## src/rtl/snn_pkg.sv

```systemverilog
// snn_pkg: shared state encoding, default widths and a constant-safe clog2 for the SNN blocks.
//   ST_INTEG / ST_REFRACT : neuron state encoding
//   DEF_*                 : default parameter values for lif_neuron_param
//   clog2(n)              : ceil(log2(n)), returns 0 for n <= 1
package snn_pkg;
   typedef enum logic {ST_INTEG = 1'b0, ST_REFRACT = 1'b1} state_t;
   localparam int DEF_N_IN  = 3;
   localparam int DEF_V_W   = 5;
   localparam int DEF_W_W   = 4;
   localparam int DEF_CNT_W = 16;
   function automatic int clog2(input int n);
      int r;
      r = 0;
      while ((1 << r) < n) r++;
      return r;
   endfunction
endpackage

```

## src/rtl/snn_weighted_sum.sv

```systemverilog
// snn_weighted_sum: combinational masked signed sum of the synaptic weights whose spike is set.
//   spike_in : N_IN spike mask, bit i selects weight i
//   w        : N_IN packed signed weights, weight i at [i*W_W +: W_W]
//   sum      : signed sum, wide enough for N_IN weights of any sign
import snn_pkg::*;
module snn_weighted_sum #(
   parameter int N_IN = DEF_N_IN,
   parameter int W_W  = DEF_W_W,
   parameter int SW   = W_W + clog2(N_IN) + 1
) (
   input  logic [N_IN-1:0]     spike_in,
   input  logic [N_IN*W_W-1:0] w,
   output logic signed [SW-1:0] sum
);
   always_comb begin
      sum = '0;
      for (int i = 0; i < N_IN; i++)
         if (spike_in[i]) sum = sum + SW'($signed(w[i*W_W +: W_W]));
   end
endmodule

```

## src/rtl/lif_neuron_param.sv

```systemverilog
// lif_neuron_param: parametrised leaky integrate-and-fire neuron with weight bank, refractory period and spike counter.
//   clk, resetn           : clock, asynchronous active-low reset
//   en                    : 1 = neuron advances, 0 = neuron frozen (weights and cnt_clr still act)
//   spike_in              : incoming spikes, bit i drives synapse i
//   cfg_thresh/rest/leak  : firing threshold, rest potential / lower clamp, per-cycle leak
//   w_we, w_addr, w_data  : weight bank write port (out-of-range addresses ignored)
//   cnt_clr               : synchronous clear of spike_cnt, wins over a same-edge spike
//   spike_out             : registered one-cycle spike pulse
//   v_mem                 : registered membrane potential
//   refract               : high while the neuron is refractory
//   spike_cnt             : saturating spike count
import snn_pkg::*;
module lif_neuron_param #(
   parameter int N_IN        = DEF_N_IN,
   parameter int V_W         = DEF_V_W,
   parameter int W_W         = DEF_W_W,
   parameter int W_INIT      = 1,
   parameter int REFRACT_CYC = 0,
   parameter int CNT_W       = DEF_CNT_W
) (
   input  logic             clk,
   input  logic             resetn,
   input  logic             en,
   input  logic [N_IN-1:0]  spike_in,
   input  logic [V_W-1:0]   cfg_thresh,
   input  logic [V_W-1:0]   cfg_rest,
   input  logic [V_W-1:0]   cfg_leak,
   input  logic             w_we,
   input  logic [(clog2(N_IN) > 0 ? clog2(N_IN) : 1)-1:0] w_addr,
   input  logic [W_W-1:0]   w_data,
   input  logic             cnt_clr,
   output logic             spike_out,
   output logic [V_W-1:0]   v_mem,
   output logic             refract,
   output logic [CNT_W-1:0] spike_cnt
);
   localparam int LG = clog2(N_IN);
   localparam int SW = W_W + LG + 1;
   localparam int VW = V_W + W_W + LG + 2;
   localparam int RW = clog2(REFRACT_CYC + 1) > 0 ? clog2(REFRACT_CYC + 1) : 1;

   logic [W_W-1:0]      w [N_IN];
   logic [N_IN*W_W-1:0] w_flat;
   logic signed [SW-1:0] sum;
   logic signed [VW-1:0] vn, th_s, rest_s;
   state_t               state, state_nx;
   logic [V_W-1:0]       v_nx;
   logic                 spk_nx;
   logic [RW-1:0]        rcnt, rcnt_nx;

   for (genvar i = 0; i < N_IN; i++) begin : g_flat
      assign w_flat[i*W_W +: W_W] = w[i];
   end

   // Writes land at the edge, so integration on that same edge still sees the old weight.
   always_ff @(posedge clk or negedge resetn)
      if (!resetn)
         for (int i = 0; i < N_IN; i++) w[i] <= W_W'(W_INIT);
      else if (w_we && int'(w_addr) < N_IN)
         w[w_addr] <= w_data;

   snn_weighted_sum #(.N_IN(N_IN), .W_W(W_W), .SW(SW)) u_sum (
      .spike_in (spike_in),
      .w        (w_flat),
      .sum      (sum)
   );

   // Wide signed arithmetic: potential + sum - leak cannot wrap before the compares.
   assign vn     = VW'($signed({1'b0, v_mem})) + VW'(sum) - VW'($signed({1'b0, cfg_leak}));
   assign th_s   = VW'($signed({1'b0, cfg_thresh}));
   assign rest_s = VW'($signed({1'b0, cfg_rest}));

   always_comb begin
      state_nx = state;
      v_nx     = v_mem;
      spk_nx   = 1'b0;
      rcnt_nx  = rcnt;
      if (en) begin
         if (state == ST_INTEG) begin
            if (vn >= th_s) begin
               v_nx   = cfg_rest;
               spk_nx = 1'b1;
               if (REFRACT_CYC > 0) begin
                  state_nx = ST_REFRACT;
                  rcnt_nx  = RW'(REFRACT_CYC);
               end
            end else begin
               v_nx = (vn < rest_s) ? cfg_rest : V_W'(vn);
            end
         end else begin
            v_nx    = cfg_rest;
            rcnt_nx = rcnt - RW'(1);
            if (rcnt == RW'(1)) state_nx = ST_INTEG;
         end
      end
   end

   always_ff @(posedge clk or negedge resetn)
      if (!resetn) begin
         state     <= ST_INTEG;
         v_mem     <= '0;
         spike_out <= 1'b0;
         rcnt      <= '0;
      end else begin
         state     <= state_nx;
         v_mem     <= v_nx;
         spike_out <= spk_nx;
         rcnt      <= rcnt_nx;
      end

   // Counts on the edge that raises spike_out so the count and pulse appear together.
   always_ff @(posedge clk or negedge resetn)
      if (!resetn)
         spike_cnt <= '0;
      else if (cnt_clr)
         spike_cnt <= '0;
      else if (spk_nx && !(&spike_cnt))
         spike_cnt <= spike_cnt + CNT_W'(1);

   assign refract = (state == ST_REFRACT);
endmodule

```

## config.mk

```make
export PLATFORM = asap7
export DESIGN_NAME = lif_neuron_param
export DESIGN_NICKNAME = d
export VERILOG_FILES = /design/src/rtl/snn_pkg.sv /design/src/rtl/snn_weighted_sum.sv /design/src/rtl/lif_neuron_param.sv
export SDC_FILE = /design/constraint.sdc
export NUM_CORES = 1
export LEC_CHECK = 0
export BUFFER_PORTS_ARGS = -buffer_cell BUFx2_ASAP7_75t_R
export CORE_AREA = 1 1 10.1 10.3
export CORNER = WC
export DETAILED_ROUTE_END_ITERATION = 8
export DIE_AREA = 0 0 11.1 11.3
export GPL_TIMING_DRIVEN = 0
export PLACE_DENSITY = 0.79
export SETUP_SLACK_MARGIN = 15.0
export SLEW_MARGIN = 15
export SYNTH_ARGS = -nofsm -noshare
export SYNTH_HDL_FRONTEND = slang
export SYNTH_HIERARCHICAL = 1
export SYNTH_MINIMUM_KEEP_SIZE = 0
export SYNTH_SLANG_ARGS = --single-unit
```

## constraint.sdc

```tcl
# times in ps, capacitances in fF
create_clock -name clk -period 1210 [get_ports clk]
set_clock_uncertainty 20 [all_clocks]
set_input_delay 121 -clock clk [delete_from_list [all_inputs] [get_ports clk]]
set_output_delay 121 -clock clk [all_outputs]
set_load 5 [all_outputs]
```

## asap7_excerpts/config.mk

```make
# From asap7/config.mk (excerpt)
# The design's config.mk overrides what is set with ?=.
export DONT_USE_CELLS          = *x1p*_ASAP7* *xp*_ASAP7*
export DONT_USE_CELLS          += SDF* ICG*
export MIN_ROUTING_LAYER       ?= M2
export MIN_CLK_ROUTING_LAYER   ?= M4
export MAX_ROUTING_LAYER       ?= M7
```

## asap7_excerpts/tech.lef

```lef
# From asap7/lef/asap7_tech_1x_201209.lef (excerpt)
LAYER M2
  TYPE ROUTING ;
  DIRECTION HORIZONTAL ;
  WIDTH 0.018 ;
  PITCH 0.045 0.036 ;
END M2
LAYER M3
  TYPE ROUTING ;
  DIRECTION VERTICAL ;
  PITCH 0.036 ;
  WIDTH 0.018 ;
END M3
LAYER M4
  TYPE ROUTING ;
  DIRECTION HORIZONTAL ;
  PITCH 0.048 ;
  WIDTH 0.024 ;
END M4
LAYER M5
  TYPE ROUTING ;
  DIRECTION VERTICAL ;
  PITCH 0.048 ;
  WIDTH 0.024 ;
END M5
LAYER M6
  TYPE ROUTING ;
  DIRECTION HORIZONTAL ;
  PITCH 0.064 ;
  WIDTH 0.032 ;
END M6
LAYER M7
  TYPE ROUTING ;
  DIRECTION VERTICAL ;
  PITCH 0.064 ;
  WIDTH 0.032 ;
  TYPE ROUTING ;
  DIRECTION VERTICAL ;
END M7
# From asap7/lef/asap7sc7p5t_28_R_1x_220121a.lef (excerpt)
SITE asap7sc7p5t
  CLASS CORE ;
  SIZE 0.054 BY 0.270 ;
END asap7sc7p5t
```

## asap7_excerpts/setRC.tcl

```tcl
# From asap7/setRC.tcl (excerpt)
# kohm/um and fF/um, for estimates until the routed wires are extracted.
set_layer_rc -layer M2 -resistance 4.62311E-02 -capacitance 1.84542E-01
set_layer_rc -layer M3 -resistance 3.63251E-02 -capacitance 1.53955E-01
set_layer_rc -layer M4 -resistance 2.03083E-02 -capacitance 1.89434E-01
set_layer_rc -layer M5 -resistance 1.93005E-02 -capacitance 1.71593E-01
set_layer_rc -layer M6 -resistance 1.18619E-02 -capacitance 1.76146E-01
set_layer_rc -layer M7 -resistance 1.25311E-02 -capacitance 1.47030E-01
set_wire_rc -signal -resistance 3.23151E-02 -capacitance 1.73323E-01
set_wire_rc -clock -resistance 5.13971E-02 -capacitance 1.44549E-01
```

## asap7_excerpts/cells.lib

```liberty
/* An excerpt, not the whole library; the values are those that the flow read. Cells: for some kinds
   of gate, the type with the most instances after synthesis of the first run. Some cells of the
   worst setup path after layout of the first run are included. Delay tables are given for some arcs
   of that path, cut to the rows and columns near its slews and loads. Of an arc's conditions, only
   those that set its delay on the path are kept. Further tables are examples, with their first few
   index points only. All files have the units and conditions of the first. Everything else is left
   out. */
/* asap7/lib/NLDM/asap7sc7p5t_AO_RVT_SS_nldm_211120.lib.gz */
library (asap7sc7p5t_AO_RVT_SS_nldm_211120) {
  delay_model : table_lookup;
  capacitive_load_unit (1,ff);
  leakage_power_unit : "1pW";
  time_unit : "1ps";
  voltage_unit : "1V";
  nom_temperature : 100;
  nom_voltage : 0.63;
  operating_conditions (PVT_0P63V_100C) {
    process : 1;
    temperature : 100;
    voltage : 0.63;
  }
  lu_table_template (delay_template_7x7_x1) {
    variable_1 : input_net_transition;
    variable_2 : total_output_net_capacitance;
  }
  cell (AO211x2_ASAP7_75t_R) {
    area : 0.23328;
    pin (Y) {
      direction : output;
      function : "(A1 * A2) + (B) + (C)";
      timing () {
        related_pin : "B";
        timing_sense : positive_unate;
        timing_type : combinational;
        when : "(A1 * !A2 * !C)";
        cell_fall (delay_template_7x7_x1) {
          index_1 ("20, 40");
          index_2 ("1.44, 2.88");
          values ( \
            "39.3848, 44.6761", \
            "43.812, 49.0911" \
          );
        }
      }
    }
    pin (A1) {
      direction : input;
      capacitance : 0.843544;
    }
    pin (A2) {
      direction : input;
      capacitance : 0.793978;
    }
    pin (B) {
      direction : input;
      capacitance : 0.768002;
    }
    pin (C) {
      direction : input;
      capacitance : 0.807729;
    }
  }
  cell (AO21x1_ASAP7_75t_R) {
    area : 0.08748;
    leakage_power () {
      value : 1595.57;
    }
    pin (Y) {
      direction : output;
      function : "(A1 * A2) + (B)";
    }
    pin (A1) {
      direction : input;
      capacitance : 0.514506;
    }
    pin (A2) {
      direction : input;
      capacitance : 0.528252;
    }
    pin (B) {
      direction : input;
      capacitance : 0.529141;
    }
  }
}
/* asap7/lib/NLDM/asap7sc7p5t_INVBUF_RVT_SS_nldm_220122.lib.gz */
library (asap7sc7p5t_INVBUF_RVT_SS_nldm_211120) {
  lu_table_template (delay_template_7x7_x1) {
    variable_1 : input_net_transition;
    variable_2 : total_output_net_capacitance;
  }
  cell (BUFx6f_ASAP7_75t_R) {
    area : 0.1458;
    pin (Y) {
      direction : output;
      function : "A";
      timing () {
        related_pin : "A";
        timing_sense : positive_unate;
        timing_type : combinational;
        cell_fall (delay_template_7x7_x1) {
          index_1 ("10, 20, 40");
          index_2 ("2.88, 5.76");
          values ( \
            "25.3251, 28.6431", \
            "28.8082, 32.1925", \
            "35.6888, 39.0962" \
          );
        }
      }
    }
    pin (A) {
      direction : input;
      capacitance : 1.11924;
    }
  }
  cell (INVx1_ASAP7_75t_R) {
    area : 0.04374;
    leakage_power () {
      value : 707.158;
    }
    pin (Y) {
      direction : output;
      function : "!A";
      timing () {
        related_pin : "A";
        timing_sense : negative_unate;
        timing_type : combinational;
        cell_fall (delay_template_7x7_x1) {
          index_1 ("20, 40, 80, 160, 320");
          index_2 ("0.72, 1.44, 2.88, 5.76");
          values ( \
            "13.3213, 17.2632, 24.2587, 38.2193", \
            "17.9629, 23.5335, 31.9242, 45.8725", \
            "24.2246, 32.2549, 44.0278, 61.344", \
            "32.7812, 43.8698, 60.0924, 84.6722", \
            "43.8774, 59.4999, 82.2933, 116.631" \
          );
        }
      }
    }
    pin (A) {
      direction : input;
      capacitance : 0.578766;
    }
  }
}
/* asap7/lib/NLDM/asap7sc7p5t_SEQ_RVT_SS_nldm_220123.lib */
library (asap7sc7p5t_SEQ_RVT_SS_nldm_220123) {
  power_lut_template (passive_power_template_7x1) {
    variable_1 : input_transition_time;
  }
  cell (DFFASRHQNx1_ASAP7_75t_R) {
    area : 0.37908;
    leakage_power () {
      value : 4004.39;
    }
    pin (QN) {
      direction : output;
      function : "IQN";
    }
    pin (CLK) {
      direction : input;
      capacitance : 0.433982;
      internal_power () {
        when : "(!D * !RESETN * !SETN * !QN)";
        rise_power (passive_power_template_7x1) {
          index_1 ("5, 10, 20");
          values ( \
            "0.212268, 0.210696, 0.208206" \
          );
        }
      }
    }
    pin (D) {
      direction : input;
      capacitance : 0.527811;
    }
    pin (RESETN) {
      direction : input;
      capacitance : 0.704025;
    }
    pin (SETN) {
      direction : input;
      capacitance : 1.02641;
    }
    ff (IQN,IQNN) {
      clear : "!SETN";
      clocked_on : "CLK";
      next_state : "!D";
      preset : "!RESETN";
    }
  }
}
/* asap7/lib/NLDM/asap7sc7p5t_SIMPLE_RVT_SS_nldm_211120.lib.gz */
library (asap7sc7p5t_SIMPLE_RVT_SS_nldm_211120) {
  lu_table_template (delay_template_7x7_x1) {
    variable_1 : input_net_transition;
    variable_2 : total_output_net_capacitance;
  }
  cell (AND3x1_ASAP7_75t_R) {
    area : 0.08748;
    pin (Y) {
      direction : output;
      function : "(A * B * C)";
      timing () {
        related_pin : "C";
        timing_sense : positive_unate;
        timing_type : combinational;
        cell_rise (delay_template_7x7_x1) {
          index_1 ("20, 40");
          index_2 ("0.72, 1.44");
          values ( \
            "37.4584, 43.3285", \
            "41.2338, 47.1267" \
          );
        }
      }
    }
    pin (A) {
      direction : input;
      capacitance : 0.548668;
    }
    pin (B) {
      direction : input;
      capacitance : 0.511133;
    }
    pin (C) {
      direction : input;
      capacitance : 0.510343;
    }
  }
  cell (NAND2x1_ASAP7_75t_R) {
    area : 0.08748;
    pin (Y) {
      direction : output;
      function : "(!A) + (!B)";
      timing () {
        related_pin : "A";
        timing_sense : negative_unate;
        timing_type : combinational;
        cell_rise (delay_template_7x7_x1) {
          index_1 ("20, 40");
          index_2 ("0.72, 1.44");
          values ( \
            "20.3222, 25.1208", \
            "27.0473, 32.5429" \
          );
        }
      }
    }
    pin (A) {
      direction : input;
      capacitance : 0.924899;
    }
    pin (B) {
      direction : input;
      capacitance : 0.924444;
    }
  }
  cell (NOR2x1_ASAP7_75t_R) {
    area : 0.08748;
    pin (Y) {
      direction : output;
      function : "(!A * !B)";
      timing () {
        related_pin : "B";
        timing_sense : negative_unate;
        timing_type : combinational;
        cell_fall (delay_template_7x7_x1) {
          index_1 ("20, 40");
          index_2 ("0.72, 1.44");
          values ( \
            "15.4593, 19.281", \
            "20.5977, 25.8017" \
          );
        }
      }
    }
    pin (A) {
      direction : input;
      capacitance : 0.940205;
    }
    pin (B) {
      direction : input;
      capacitance : 0.955654;
    }
  }
}
```

# Word-level counts from Yosys, hierarchy flattened
# Index checks and enable logic that the tools add are counted.
# totals
elab_cells	43
latchBits	0
mem_bits_ro	0
ramBits	0
mem_count	0
register_bits	36
output_inout_bits	23
# op_classes
n_mul	0
shifts	0
eq_ne	0
n_reduce_logical	7
mux	16
add_sub_neg	6
n_bitwise	1
magnitude_cmp	5
n_div	0
# ops
operator	count
16-bit 2-to-1 mux	2
7-bit 2-to-1 mux	3
16-bit by 1-bit adder with 16-bit output, second input constant	1
16-bit AND reduction	1
5-bit 2-to-1 mux	3
7-bit by 4-bit adder with 7-bit output	2
12-bit bitwise mux	1
9-bit by 6-bit >= comparator with 1-bit output	1
9-bit by 6-bit < comparator with 1-bit output	1
8-bit by 6-bit subtractor with 9-bit output	1
6-bit by 7-bit adder with 8-bit output	1
4-bit demux with 2-bit select	1
1-bit 2-to-1 mux	5
4-bit 2-to-1 mux	1
3-bit >= comparator, second input constant	1
1-bit logical AND	3
3-bit by 1-bit < comparator with 1-bit output, second input constant	1
2-bit NOT with 3-bit output	1
2-bit < comparator, second input constant	1
2-bit AND reduction	1
2-bit nonzero test	1
1-bit zero test	1
1-bit subtractor, second input constant	1

# Depth between registers and ports, before layout
# Gate-level depths: netlist of the first run.
# logic_depth
ltp_word	14
ltp_mapped	25

# Cells and area by module
# The synthesis of the first run kept the hierarchy.
# by_module_without_submodules
mod	area_each_um2	cells_each	instances
lif_neuron_param	35.838	279	1
snn_weighted_sum	6.124	56	1

# Worst setup path after synthesis of the first run
# OpenSTA, ideal clock, no wires.
# synth_path
path_kind	input -> register
startpoint	in spike_in[0]
endpoint	reg v_mem[0]
arrival_ps	1199.4
cell_stages	24
path_buffers	3
setup_slack_ps	-19.9
setup_time_ps	10.6
path_cell_list	BUFx12f AND3x1 INVx1 FAx1 INVx1 FAx1 AO21x1 FAx1 NAND2x1 OA21x2 INVx1 FAx1 INVx1 FAx1 INVx1 AO22x1 AO32x1 MAJx2 MAJx2 OR4x1 BUFx6f OR4x1 OA211x2 BUFx6f
# synth_between
elab_chain_len	11
word_cells_on_any_way	12
# synth_rtl
item	line_no	text
from (decl)	lif_neuron_param.sv:24	input logic [N_IN-1:0] spike_in,
7-bit 2-to-1 mux *	snn_weighted_sum.sv:18	if (spike_in[i]) sum = sum + SW'($signed(w[i*W_W +: W_W]));
7-bit by 4-bit adder with 7-bit output	snn_weighted_sum.sv:18	
7-bit 2-to-1 mux *	snn_weighted_sum.sv:18	
7-bit by 4-bit adder with 7-bit output	snn_weighted_sum.sv:18	
7-bit 2-to-1 mux *	snn_weighted_sum.sv:18	
via sum[2]	lif_neuron_param.sv:44	logic signed [SW-1:0] sum;
6-bit by 7-bit adder with 8-bit output *	lif_neuron_param.sv:69	assign vn = VW'($signed({1'b0, v_mem})) + VW'(sum) - VW'($signed({1'b0, cfg_leak}));
8-bit by 6-bit subtractor with 9-bit output *	lif_neuron_param.sv:69	
9-bit by 6-bit < comparator with 1-bit output	lif_neuron_param.sv:88	v_nx = (vn < rest_s) ? cfg_rest : V_W'(vn);
5-bit 2-to-1 mux	lif_neuron_param.sv:88	
5-bit 2-to-1 mux *	lif_neuron_param.sv:80	if (vn >= th_s) begin
5-bit 2-to-1 mux *	lif_neuron_param.sv:79	if (state == ST_INTEG) begin
to (signal assigned)	lif_neuron_param.sv:106	v_mem <= v_nx;
to (decl)	lif_neuron_param.sv:33	output logic [V_W-1:0] v_mem,
# Mark *: on every way through the listed nets, which the timed path passes. The rest lies on a longest branch.
# A chain may end at the register's enable or synchronous reset.

# Worst setup path in the final report of the first run
# layout_path
startpoint	reg w[4] in the netlist's numbering
endpoint	reg spike_cnt[12]
# layout_between
elab_chain_len	12
# layout_rtl
item	line_no	text
from (decl)	lif_neuron_param.sv:42	logic [W_W-1:0] w [N_IN];
from (signal, indexed assignment)	lif_neuron_param.sv:60	w[w_addr] <= w_data;
7-bit by 4-bit adder with 7-bit output *	snn_weighted_sum.sv:18	
7-bit 2-to-1 mux *	snn_weighted_sum.sv:18	
7-bit by 4-bit adder with 7-bit output	snn_weighted_sum.sv:18	
7-bit 2-to-1 mux *	snn_weighted_sum.sv:18	
via sum[4]	lif_neuron_param.sv:44	
6-bit by 7-bit adder with 8-bit output *	lif_neuron_param.sv:69	
8-bit by 6-bit subtractor with 9-bit output *	lif_neuron_param.sv:69	
9-bit by 6-bit >= comparator with 1-bit output *	lif_neuron_param.sv:80	
1-bit 2-to-1 mux *	lif_neuron_param.sv:80	
1-bit 2-to-1 mux *	lif_neuron_param.sv:79	
1-bit 2-to-1 mux *	lif_neuron_param.sv:78	if (en) begin
1-bit logical AND *	lif_neuron_param.sv:117	else if (spk_nx && !(&spike_cnt))
2-bit nonzero test (no source line) *	-	
to (signal assigned)	lif_neuron_param.sv:118	spike_cnt <= spike_cnt + CNT_W'(1);
to (decl)	lif_neuron_param.sv:35	output logic [CNT_W-1:0] spike_cnt
# Marks and branches as above.

# Cells and area after synthesis of the first run, for the excerpt's cell types
# synth_cell_usage
cell	count	total_area_um2
INVx1	69	3.018
DFFASRHQNx1	36	13.647
AO21x1	33	2.887
NAND2x1	23	2.012
NOR2x1	21	1.837
AND3x1	18	1.575
BUFx6f	2	0.292
AO211x2	1	0.233
other types (31)	132	16.461
all cells	335	41.961

# Cell delays on the worst setup path of the routed design of the first run
# With extracted wires. A load is pins plus wire; the timer also models wire resistance, so a delay can differ from the table's value at that load.
# layout_path_start
path_kind	register -> register
launch_clk_at_ps	77.5
# layout_arcs
cell	pins	edges	input_wire_delay_ps	in_slew_ps	fanout	load_fF	cell_delay_ps	out_arrival_ps
DFFASRHQNx1	CLK->QN	rise->fall	0.0	53.2	2	1.15	101.9	179.5
INVx1	A->Y	fall->rise	0.0	40.3	2	1.04	23.1	202.6
AND3x1	C->Y	rise->rise	0.0	26.5	1	0.76	39.0	241.7
INVx1	A->Y	rise->fall	0.1	20.4	1	1.43	17.3	259.1
FAx1	CI->CON	fall->rise	0.1	19.2	3	2.12	50.0	309.2
INVx1	A->Y	rise->fall	0.3	90.0	1	1.44	33.7	343.1
FAx1	CI->CON	fall->rise	0.1	35.9	1	0.92	39.5	382.7
FAx1	CON->SN	rise->fall	0.0	60.8	1	0.65	27.5	410.1
AO21x1	A2->Y	fall->fall	0.1	38.5	2	2.08	46.0	456.2
FAx1	CI->CON	fall->rise	0.1	29.1	2	1.21	41.2	497.5
INVx1	A->Y	rise->fall	0.0	66.8	1	1.49	29.7	527.2
FAx1	CI->CON	fall->rise	0.1	31.4	2	1.57	46.7	574.0
[... 5 more ...]	-	-	-	-	-	-	-	-
BUFx3	A->Y	fall->fall	0.1	45.7	2	1.97	39.7	835.1
XOR2x2	B->Y	fall->rise	0.3	15.3	3	1.76	52.9	888.4
OA211x2	B->Y	rise->rise	0.2	23.3	2	1.67	44.8	933.3
NOR2x1	B->Y	rise->fall	0.1	23.9	2	1.12	18.7	952.1
OA211x2	A1->Y	fall->fall	0.0	28.3	1	0.86	51.7	1003.9
AO211x2	B->Y	fall->fall	0.1	21.1	2	2.44	43.1	1047.0
BUFx6f	A->Y	fall->fall	0.5	22.2	3	1.79	28.3	1075.8
OA21x2	A1->Y	fall->fall	0.2	10.4	2	2.80	42.5	1118.5
BUFx4f	A->Y	fall->fall	0.4	24.9	4	6.95	39.1	1158.0
BUFx4f	A->Y	fall->fall	0.4	25.3	5	5.72	37.6	1195.9
NAND2x1	A->Y	fall->rise	0.2	22.0	1	0.58	20.0	1216.2
AND3x1	B->Y	rise->rise	0.0	20.5	1	0.71	37.4	1253.6
# layout_capture
arrival_ps	1253.6
t_required_ps	1242.0
setup_slack_ps	-11.6

==> reports/results.tsv, run 1 <==
metric	value	unit
rr_worst_depth	27	
area_growth	27.17	%
cap_violations	0	
ant_nets	0	
viasPerCell	6.125	
rsz0062_at_grt	yes	
wl	816	microns
cts_buffers	5	
overflow	0	
vias	3228	
violations	negative setup slack	
r2r_slack	-12	ps
end_kind	register	
design_area	53.36	sq um
grtUsageTotal	7.883	%
cts-root-buf	BUFx2	
cts.sinks	36	
avgRoutedWirePerCell	1.548	microns
crit_path_max_fanout	5	
max_freq	818.6	MHz
drt_pass1_iterations	2	
die_h	11.30	microns
cts_tree	done	
syn_avg_cell_area	0.1253	sq um
grt_pass1_wl	1305	microns
p_leak	0.5520	uW
ios	52	
routed-wl-m3	423	microns
rr_endpoint	spike_cnt[12]	
grt_pass1_vias	3130	
drc	0	
fin_nets	498	
worst_setup_path_start_kind	register	
die_w	11.10	microns
yosysSeqAreaShare	32.52	%
clkSlewWorstSetupHoldPaths	56	ps
syn_inst	335	
drive_above_1_share	38.78	%
synthFlopType	DFFASRHQNx1	
start_util	50.38	%
syn_area	41.96	sq um
fin_crit_sh	101.0	%
worst_slew_pin_slew	116.5	ps
htree_num_levels	2	
ys_warn_count	33	
p_per_area	3672	mW/mm^2
crit_type	register to register	
relSlewSlack	63.58	%
ys_ff_latch	36	
ir_drop	1.489	mV
crit_required	1242	ps
dr.first_iter.drc_count	93	
gp_congestion	0.5558	
die_area	125.4	sq um
nFillCells	477	
drv_slew	0	
status	complete, but fails checks	
place.detailed.hpwl	601.9	microns
async_reset_ff_share	100.0	%
io_buffers	47	
setup_viol	16	
p_total	195.9	uW
fin_ws	-11.64	ps
multi_input_area	23.61	sq um
insertion_delay	79	ps
setup_tns	-82.81	ps
dr_wl_m4	68	microns
hold_viol_final	0	
insertedDiodeCount	0	
layout_min_cycle_time	1222	ps
hold_class	input port to async pin	
yosys.cell_types.count	39	
place_area	49.09	sq um
design.core.area	83.28	sq um
wl_m2	288	microns
rows	34	
arrival	1254	ps
register_area	13.65	sq um
r2r_start	w[4]	
grt_max_degree	37	
cts_buffer_depth	2	
critical path: stages, from the launching register on:
cell         delay, ps
DFFASRHQNx1        102
INVx1               23
AND3x1              39
INVx1               17
FAx1                50
INVx1               34
FAx1                67
AO21x1              46
FAx1                41
INVx1               30
FAx1                47
XNOR2x2             67
NAND2x1             18
XNOR2x2             59
INVx2               15
FAx1                62
BUFx3               40
XOR2x2              53
OA211x2             45
NOR2x1              19
OA211x2             52
AO211x2             43
BUFx6f              28
OA21x2              43
BUFx4f              39
BUFx4f              38
NAND2x1             20
AND3x1              37
where the power goes:
| group | switching [uW] | internal [uW] | total (uW) | leakage [uW] |
|---|---|---|---|---|
| logic | 71.4 | 81.1 | 153 | 0.467 |
| clock network | 9.44 | 5.00 | 14.5 | 0.00837 |
| registers | 3.51 | 24.9 | 28.5 | 0.0770 |
metrics by stage:
stage	setup slack, ps	std cells	utilization (%)	hold slack [ps]
2_1_floorplan	-19.93	370	-	58.16
3_3_place_gp	-84.24	485	58.95	78.77
3_5_place_dp	-105.6	485	58.95	78.23
4_1_cts	-28.87	509	61.75	46.99
5_1_grt	-47.95	527	64.08	20.94
6_report	-11.64	527	64.08	25.29
metal layers:
metal	vias to the layer above	track usage [%]	part of all wire, %
M1	1260	-	-
M2	1758	16.72	35
M3	177	17.31	52
M4	33	1.647	8.3
M5	0	2.526	4.4
M6	0	0	0
M7	-	0	0
registers in the layout (all words and copies together) (netlist names):
register,count
spike_cnt,16
spike_out,1
rcnt,1
refract,1
w,12
v_mem,5
how the worst max path moves through the flow:
stage                      startpoint             to  slack, ps  cells after the start
final                            w[4]  spike_cnt[12]        -12                     27
after global routing             w[4]  spike_cnt[12]        -48                     27
after CTS                        w[4]  spike_cnt[13]        -29                     26
after detailed placement  spike_in[0]       v_mem[0]       -106                     24
after global placement    spike_in[0]       v_mem[0]        -84                     24
after floorplan           spike_in[0]       v_mem[0]        -20                     24
cell type report:
class,instances,area share (%)
tie,36,2.951
clock buffer,7,0.9563
timing repair buffer,83,12.92
sequential,36,25.57
multi-input combinational,210,44.23
clock inverter,1,0.1913
tap,68,3.716
inverter,70,5.847
buffer,16,3.607
cell usage after synthesis, types with 7 or more instances:
| library cell | count | area share, % |
|---|---|---|
| INVx1 | 69 | 7.2 |
| DFFASRHQNx1 | 36 | 33 |
| AO21x1 | 33 | 6.9 |
| NAND2x1 | 23 | 4.8 |
| NOR2x1 | 21 | 4.4 |
| AND3x1 | 18 | 3.8 |
| OA21x2 | 12 | 2.9 |
| AND2x2 | 11 | 2.3 |
| BUFx2 | 11 | 1.9 |
| FAx1 | 11 | 5.4 |
| XNOR2x2 | 9 | 3.4 |
| OA211x2 | 7 | 1.9 |
| OR3x1 | 7 | 1.5 |
repair_timing:
item / 4_1_cts / 5_1_grt
resized for setup: 12 / 9
pin swaps: 29 / 20
setup buffers: 16 / 14
endpoints found under the hold margin: 0 / 4
cloned: 1 / 2
endpoints found under the setup margin: 20 / 20
hold buffers: 0 / 1
cell usage in the layout, fill, tap and decap left out, types with 2 or more instances in the layout:
cell,Yosys,final
BUFx2,11,84
INVx1,69,66
DFFASRHQNx1,36,36
TIEHIx1,1,36
AO21x1,33,33
NAND2x1,23,21
NOR2x1,21,21
AND3x1,18,18
OA21x2,12,12
AND2x2,11,11
FAx1,11,11
XNOR2x2,9,9
BUFx3,4,8
OR3x1,7,7
OA211x2,7,7
BUFx6f,2,7
OR2x2,6,6
MAJx2,6,6
AOI22x1,6,6
XOR2x2,6,6
NAND2x2,3,5
INVx2,1,4
AO22x1,4,4
NAND3x1,3,3
OR4x1,3,3
AND4x1,3,3
BUFx12f,1,3
XNOR2x1,2,2
OAI21x1,2,2
AO221x1,2,2
AO32x1,2,2
OR5x1,2,2
AOI21x1,2,2
BUFx4f,0,2
BUFx12,0,2
cell families after synthesis:
| kind of cell | share of synthesized area, % |
|---|---|
| flops | 32.52 |
| xor+xnor | 6.567 |
| other cells | 0.1042 |
| buf+inv | 11.40 |
| fa+ha+maj | 7.227 |
| simple gates | 22.13 |
| compound gates | 20.05 |
No activity file was read; power rests on OpenSTA's default activity.
==> run 2, diff against run 1 <==
--- a/config.mk
+++ b/config.mk
@@ -5,7 +5,7 @@
 export SDC_FILE = /design/constraint.sdc
 export NUM_CORES = 1
 export LEC_CHECK = 0
-export BUFFER_PORTS_ARGS = -buffer_cell BUFx2_ASAP7_75t_R
+export BUFFER_PORTS_ARGS = -buffer_cell BUFx4_ASAP7_75t_R
 export CORE_AREA = 1 1 10.1 10.3
 export CORNER = WC
 export DETAILED_ROUTE_END_ITERATION = 8
==> reports/results.tsv, run 2 (synthesis gave the netlist of run 1 again) <==
metric	value	unit	change
mostFrequentLayoutCell	INVx1		was BUFx2
crit_required	1236	ps	was 1242 ps
viasPerCell	6.188		was 6.125
design.core.area	83.28	sq um	unchanged
clkSlewWorstSetupHoldPaths	58	ps	was 56 ps
htree_num_levels	2		unchanged
reg_top3	spike_cnt x16, w x12, v_mem x5		unchanged
crit_top_cell	FAx1		unchanged
cts_buffer_depth	2		unchanged
fin_nets	493		was 498
pre_cts_ws	-110.8	ps	was -105.6 ps
vias	3230		was 3228
drt_pass1_iterations	4		was 2
cp_slowest_stage_delay	106	ps	was 102 ps
gp_congestion	0.5330		was 0.5558
place_area	50.46	sq um	was 49.09 sq um
status	complete, but fails checks		unchanged
grt_pass1_vias	3082		was 3130
arrival	1242	ps	was 1254 ps
insertion_delay	80	ps	was 79 ps
die_w	11.10	microns	unchanged
rsz0062_at_grt	yes		unchanged
maxUsedRoutingLayer	M5		unchanged
cts_buffers	5		unchanged
fin_crit_sh	100.5	%	was 101.0%
wl	849	microns	was 816 microns
cts_tree	done		unchanged
relSlewSlack	54.98	%	was 63.58%
io_buffers	47		unchanged
place.detailed.hpwl	614.4	microns	was 601.9 microns
cap_violations	0		unchanged
largest_register_ffs	16		unchanged
ant_nets	0		unchanged
max_freq	822.0	MHz	was 818.6 MHz
nFillCells	441		was 477
mostFrequentLayoutCells	66 x INVx1, 47 x BUFx4, 36 x BUFx2, 36 x DFFASRHQNx1, 36 x TIEHIx1		was 84 x BUFx2, 66 x INVx1, 36 x DFFASRHQNx1, 36 x TIEHIx1, 33 x AO21x1
multi_input_area	23.82	sq um	was 23.61 sq um
dr_wl_m4	60	microns	was 68 microns
rows	34		unchanged
dr.first_iter.drc_count	49		was 93
grt_max_degree	37		unchanged
avgRoutedWirePerCell	1.626	microns	was 1.548 microns
insertedDiodeCount	0		unchanged
grtUsageTotal	8.149	%	was 7.883%
worst_setup_path_start_kind	register		unchanged
p_per_area	3693	mW/mm^2	was 3672 mW/mm^2
overflow	0		unchanged
design_area	54.35	sq um	was 53.36 sq um
register_area	13.65	sq um	unchanged
final_util	65.27	%	was 64.08%
grt_pass1_wl	1336	microns	was 1305 microns
routed-wl-m3	449	microns	was 423 microns
crit_family	adder cells		unchanged
cts.sinks	36		unchanged
violations	negative setup slack		unchanged
hold_viol_final	0		unchanged
wl_m2	302	microns	was 288 microns
layout_min_cycle_time	1217	ps	was 1222 ps
ir_drop	1.600	mV	was 1.489 mV
worst_slew_pin_slew	144.1	ps	was 116.5 ps
setup_viol	4		was 16
crit_path_max_fanout	4		was 5
drv_slew	0		unchanged
die_h	11.30	microns	unchanged
end_kind	register		unchanged
critPathBufInv	7		was 9
p_leak	0.5977	uW	was 0.5520 uW
ios	52		unchanged
drc	0		unchanged
start_util	50.38	%	unchanged
die_area	125.4	sq um	unchanged
cp_slowest_cell	DFFASRHQNx1		unchanged
cts-root-buf	BUFx2		unchanged
area_growth	29.54	%	was 27.17%
drive_above_1_share	38.99	%	was 38.78%
crit_type	register to register		unchanged
hold_class	input port to async pin		unchanged
regMostFlops	spike_cnt		unchanged
cts_hold_buf	0		unchanged
fin_ws	-6.557	ps	was -11.64 ps
==> run 2: cell types whose count changed in the layout (fill, tap and decap cells not counted), moves of 2 or more <==
cell,change
BUFx4,+47
BUFx12,-2
BUFx6f,+3
BUFx3,-3
BUFx2,-48
BUFx4f,-2
==> run 2: worst paths after layout <==
check                              start       endpoint  slack, ps  cells after the start
setup / recovery                    w[4]       v_mem[2]         -7                     25
hold / removal                    resetn  spike_cnt[13]         33                      1
setup reg to reg                    w[4]       v_mem[2]         -7                     25
hold reg to reg            spike_cnt[11]  spike_cnt[11]         79                      1
max in group asynchronous         resetn           w[8]       1050                      1
min in group clk                 cnt_clr  spike_cnt[11]         55                      3
==> run 2: through the flow <==
stage	power [uW]	TNS, ps	cells	hold slack (ps)
2_1_floorplan	139.6	-19.93	370	58.16
5_1_grt	207.6	-580.2	522	31.14
3_5_place_dp	155.6	-1127	485	80.03
3_3_place_gp	153.9	-735.1	485	79.80
6_report	200.7	-15.92	522	32.88
4_1_cts	185.1	-28.86	511	36.17
==> run 2: layer usage <==
metal / track usage, % / vias to the layer above
M1: - / 1248
M2: 17.16 / 1784
M3: 17.99 / 163
M4: 1.485 / 35
M5: 2.867 / 0
M6: 0 / 0
M7: 0 / -
==> run 2: layout make-up <==
type                       instances  share of cell area [%]
inverter                          70                   5.740
sequential                        36                   25.11
buffer                            14                   3.246
timing repair buffer              80                   14.40
tie                               36                   2.897
clock inverter                     1                  0.1878
tap                               68                   3.648
multi-input combinational        210                   43.83
clock buffer                       7                  0.9388
==> run 2: power breakdown <==
part	internal, uW	switching (uW)
sequential	24.9	3.52
clock	5.01	9.74
combinational	84.2	72.7
total	114	86.0
==> run 2: what timing repair did <==
| action | in CTS | in global routing |
|---|---|---|
| setup endpoints to repair | 20 | 21 |
| resized for setup | 13 | 15 |
| setup buffers | 21 | 10 |
| cloned | 0 | 2 |
| pin swaps | 28 | 27 |
==> run 2: worst register-to-register path: stages, from the launching register on <==
cell         delay (ps)
DFFASRHQNx1         106
INVx1                28
AND3x1               39
INVx1                17
FAx1                 44
INVx1                31
FAx1                 68
AO21x2               50
FAx1                 42
INVx1                30
FAx1                 46
XNOR2x2              67
NAND2x1              18
XNOR2x2              59
INVx2                14
FAx1                 90
XOR2x2               74
OA211x2              47
NOR2x1               23
OA211x2              53
AO211x2              42
OR4x1                57
BUFx6f               33
BUFx6f               27
OA21x2               37
AOI22x1              22
==> run 3, diff against run 2 <==
--- a/config.mk
+++ b/config.mk
@@ -6,12 +6,12 @@
 export NUM_CORES = 1
 export LEC_CHECK = 0
 export BUFFER_PORTS_ARGS = -buffer_cell BUFx4_ASAP7_75t_R
-export CORE_AREA = 1 1 10.1 10.3
+export CORE_AREA = 1 1 10.3 10.5
 export CORNER = WC
 export DETAILED_ROUTE_END_ITERATION = 8
-export DIE_AREA = 0 0 11.1 11.3
+export DIE_AREA = 0 0 11.3 11.5
 export GPL_TIMING_DRIVEN = 0
-export PLACE_DENSITY = 0.79
+export PLACE_DENSITY = 0.77
 export SETUP_SLACK_MARGIN = 15.0
 export SLEW_MARGIN = 15
 export SYNTH_ARGS = -nofsm -noshare
==> constraint.sdc (replaced) <==
# times in ps, capacitances in fF
create_clock -name clk -period 1210 [get_ports clk]
set_clock_uncertainty 20 [all_clocks]
set_input_delay 121 -clock clk [delete_from_list [all_inputs] [get_ports clk]]
set_output_delay 121 -clock clk [all_outputs]
set_load 0.5 [all_outputs]
==> reports/results.tsv, run 3 (synthesis gave the netlist of run 1 again) <==
metric	value	unit	change
fin_crit_sh	100.1	%	was 100.5%
setup_viol	4		unchanged
crit_type	register to register		unchanged
cap_violations	0		unchanged
place.detailed.hpwl	617.2	microns	was 614.4 microns
fin_nets	485		was 493
insertion_delay	83	ps	was 80 ps
viasPerCell	6.146		was 6.188
die_area	130.0	sq um	was 125.4 sq um
gp_congestion	0.5442		was 0.5330
relSlewSlack	56.19	%	was 54.98%
grt_pass1_wl	1354	microns	was 1336 microns
grt_max_degree	37		unchanged
p_total	193.6	uW	was 200.7 uW
cp_slowest_cell	DFFASRHQNx1		unchanged
drv_slew	0		unchanged
hold_viol_final	0		unchanged
reg_top3	spike_cnt x16, w x12, v_mem x5		unchanged
design.core.area	84.77	sq um	was 83.28 sq um
io_buffers	47		unchanged
critPathBufInv	8		was 7
dr_wl_m4	72	microns	was 60 microns
ios	52		unchanged
worst_setup_path_start_kind	register		unchanged
cts_buffer_depth	2		unchanged
wl	793	microns	was 849 microns
overflow	0		unchanged
crit_path_max_fanout	10		was 4
crit_family	adder cells		unchanged
place_area	50.46	sq um	unchanged
mostFrequentLayoutCell	INVx1		unchanged
avgRoutedWirePerCell	1.543	microns	was 1.626 microns
rsz0062_at_grt	yes		unchanged
fin_ws	-1.450	ps	was -6.557 ps
arrival	1250	ps	was 1242 ps
ant_nets	0		unchanged
vias	3159		was 3230
status	complete, but fails checks		unchanged
drive_above_1_share	37.22	%	was 38.99%
cts_buffers	5		unchanged
layout_min_cycle_time	1211	ps	was 1217 ps
rows	34		unchanged
p_per_area	3604	mW/mm^2	was 3693 mW/mm^2
htree_num_levels	2		unchanged
p_leak	0.5887	uW	was 0.5977 uW
grtUsageTotal	7.871	%	was 8.149%
cts_hold_buf	0		unchanged
clkSlewWorstSetupHoldPaths	56	ps	was 58 ps
setup_tns	-3.708	ps	was -15.92 ps
crit_top_cell	FAx1		unchanged
cp_slowest_stage_delay	104	ps	was 106 ps
regMostFlops	spike_cnt		unchanged
area_growth	28.04	%	was 29.54%
dr.first_iter.drc_count	48		was 49
start_util	49.50	%	was 50.38%
insertedDiodeCount	0		unchanged
wl_m2	284	microns	was 302 microns
design_area	53.73	sq um	was 54.35 sq um
grt_pass1_vias	3085		was 3082
die_w	11.30	microns	was 11.10 microns
ir_drop	1.487	mV	was 1.600 mV
drt_pass1_iterations	4		unchanged
max_freq	825.5	MHz	was 822.0 MHz
hold_class	input port to async pin		unchanged
final_util	63.38	%	was 65.27%
crit_required	1249	ps	was 1236 ps
largest_register_ffs	16		unchanged
end_kind	register		unchanged
cts_tree	done		unchanged
mostFrequentLayoutCells	66 x INVx1, 47 x BUFx4, 36 x DFFASRHQNx1, 36 x TIEHIx1, 33 x AO21x1		was 66 x INVx1, 47 x BUFx4, 36 x BUFx2, 36 x DFFASRHQNx1, 36 x TIEHIx1
worst_slew_pin_slew	140.2	ps	was 144.1 ps
violations	negative setup slack		unchanged
routed-wl-m3	403	microns	was 449 microns
cts.sinks	36		unchanged
cts-root-buf	BUFx2		unchanged
drc	0		unchanged
die_h	11.50	microns	was 11.30 microns
## run 3: per-stage QoR
stage,hold slack (ps),setup WS [ps],std cells
finish,34.55,-1.450,514
global route,28.91,-48.52,514
CTS,34.12,-19.14,510
detailed placement,82.91,-101.3,485
global placement,79.76,-88.29,485
floorplan,58.16,-19.93,370
## run 3: layout make-up
cell class,instances,area [sq um]
Fill cell,462,31.04
Multi-Input combinational cell,210,23.62
Sequential cell,36,13.65
Timing Repair Buffer,72,7.159
Inverter,70,3.120
Tap cell,68,1.983
Buffer,14,1.764
Tie cell,36,1.575
Clock buffer,7,0.7436
Clock inverter,1,0.1166
## run 3: worst paths after layout
| check | depth (start not counted) | start | slack [ps] | end |
|---|---|---|---|---|
| setup / recovery | 26 | w[4] | -1 | spike_cnt[14] |
| hold / removal | 1 | resetn | 35 | w[9] |
| setup reg to reg | 26 | w[4] | -1 | spike_cnt[14] |
| hold reg to reg | 1 | v_mem[3] | 82 | v_mem[3] |
| max in group asynchronous | 1 | resetn | 1059 | w[0] |
| min in group clk | 3 | cnt_clr | 51 | spike_cnt[9] |
## run 3: what timing repair did
action	4_1_cts	5_1_grt
resized for setup	12	4
setup buffers	20	5
pin swaps	28	16
setup endpoints to repair	20	20
gates cloned	0	0
## run 3: per-layer routing
metal,GRT usage [%],up-vias,part of all wire (%)
M7,0,-,0
M6,0,2,0
M5,2.976,2,4.2
M4,1.895,31,9.1
M3,16.10,176,51
M2,17.55,1716,36
M1,-,1232,-
## run 3: report_power, final
group,internal [uW],switching (uW)
Clock,8.72,10.2
Combinational,80.6,65.1
Sequential,24.9,3.48
Total,114,78.8
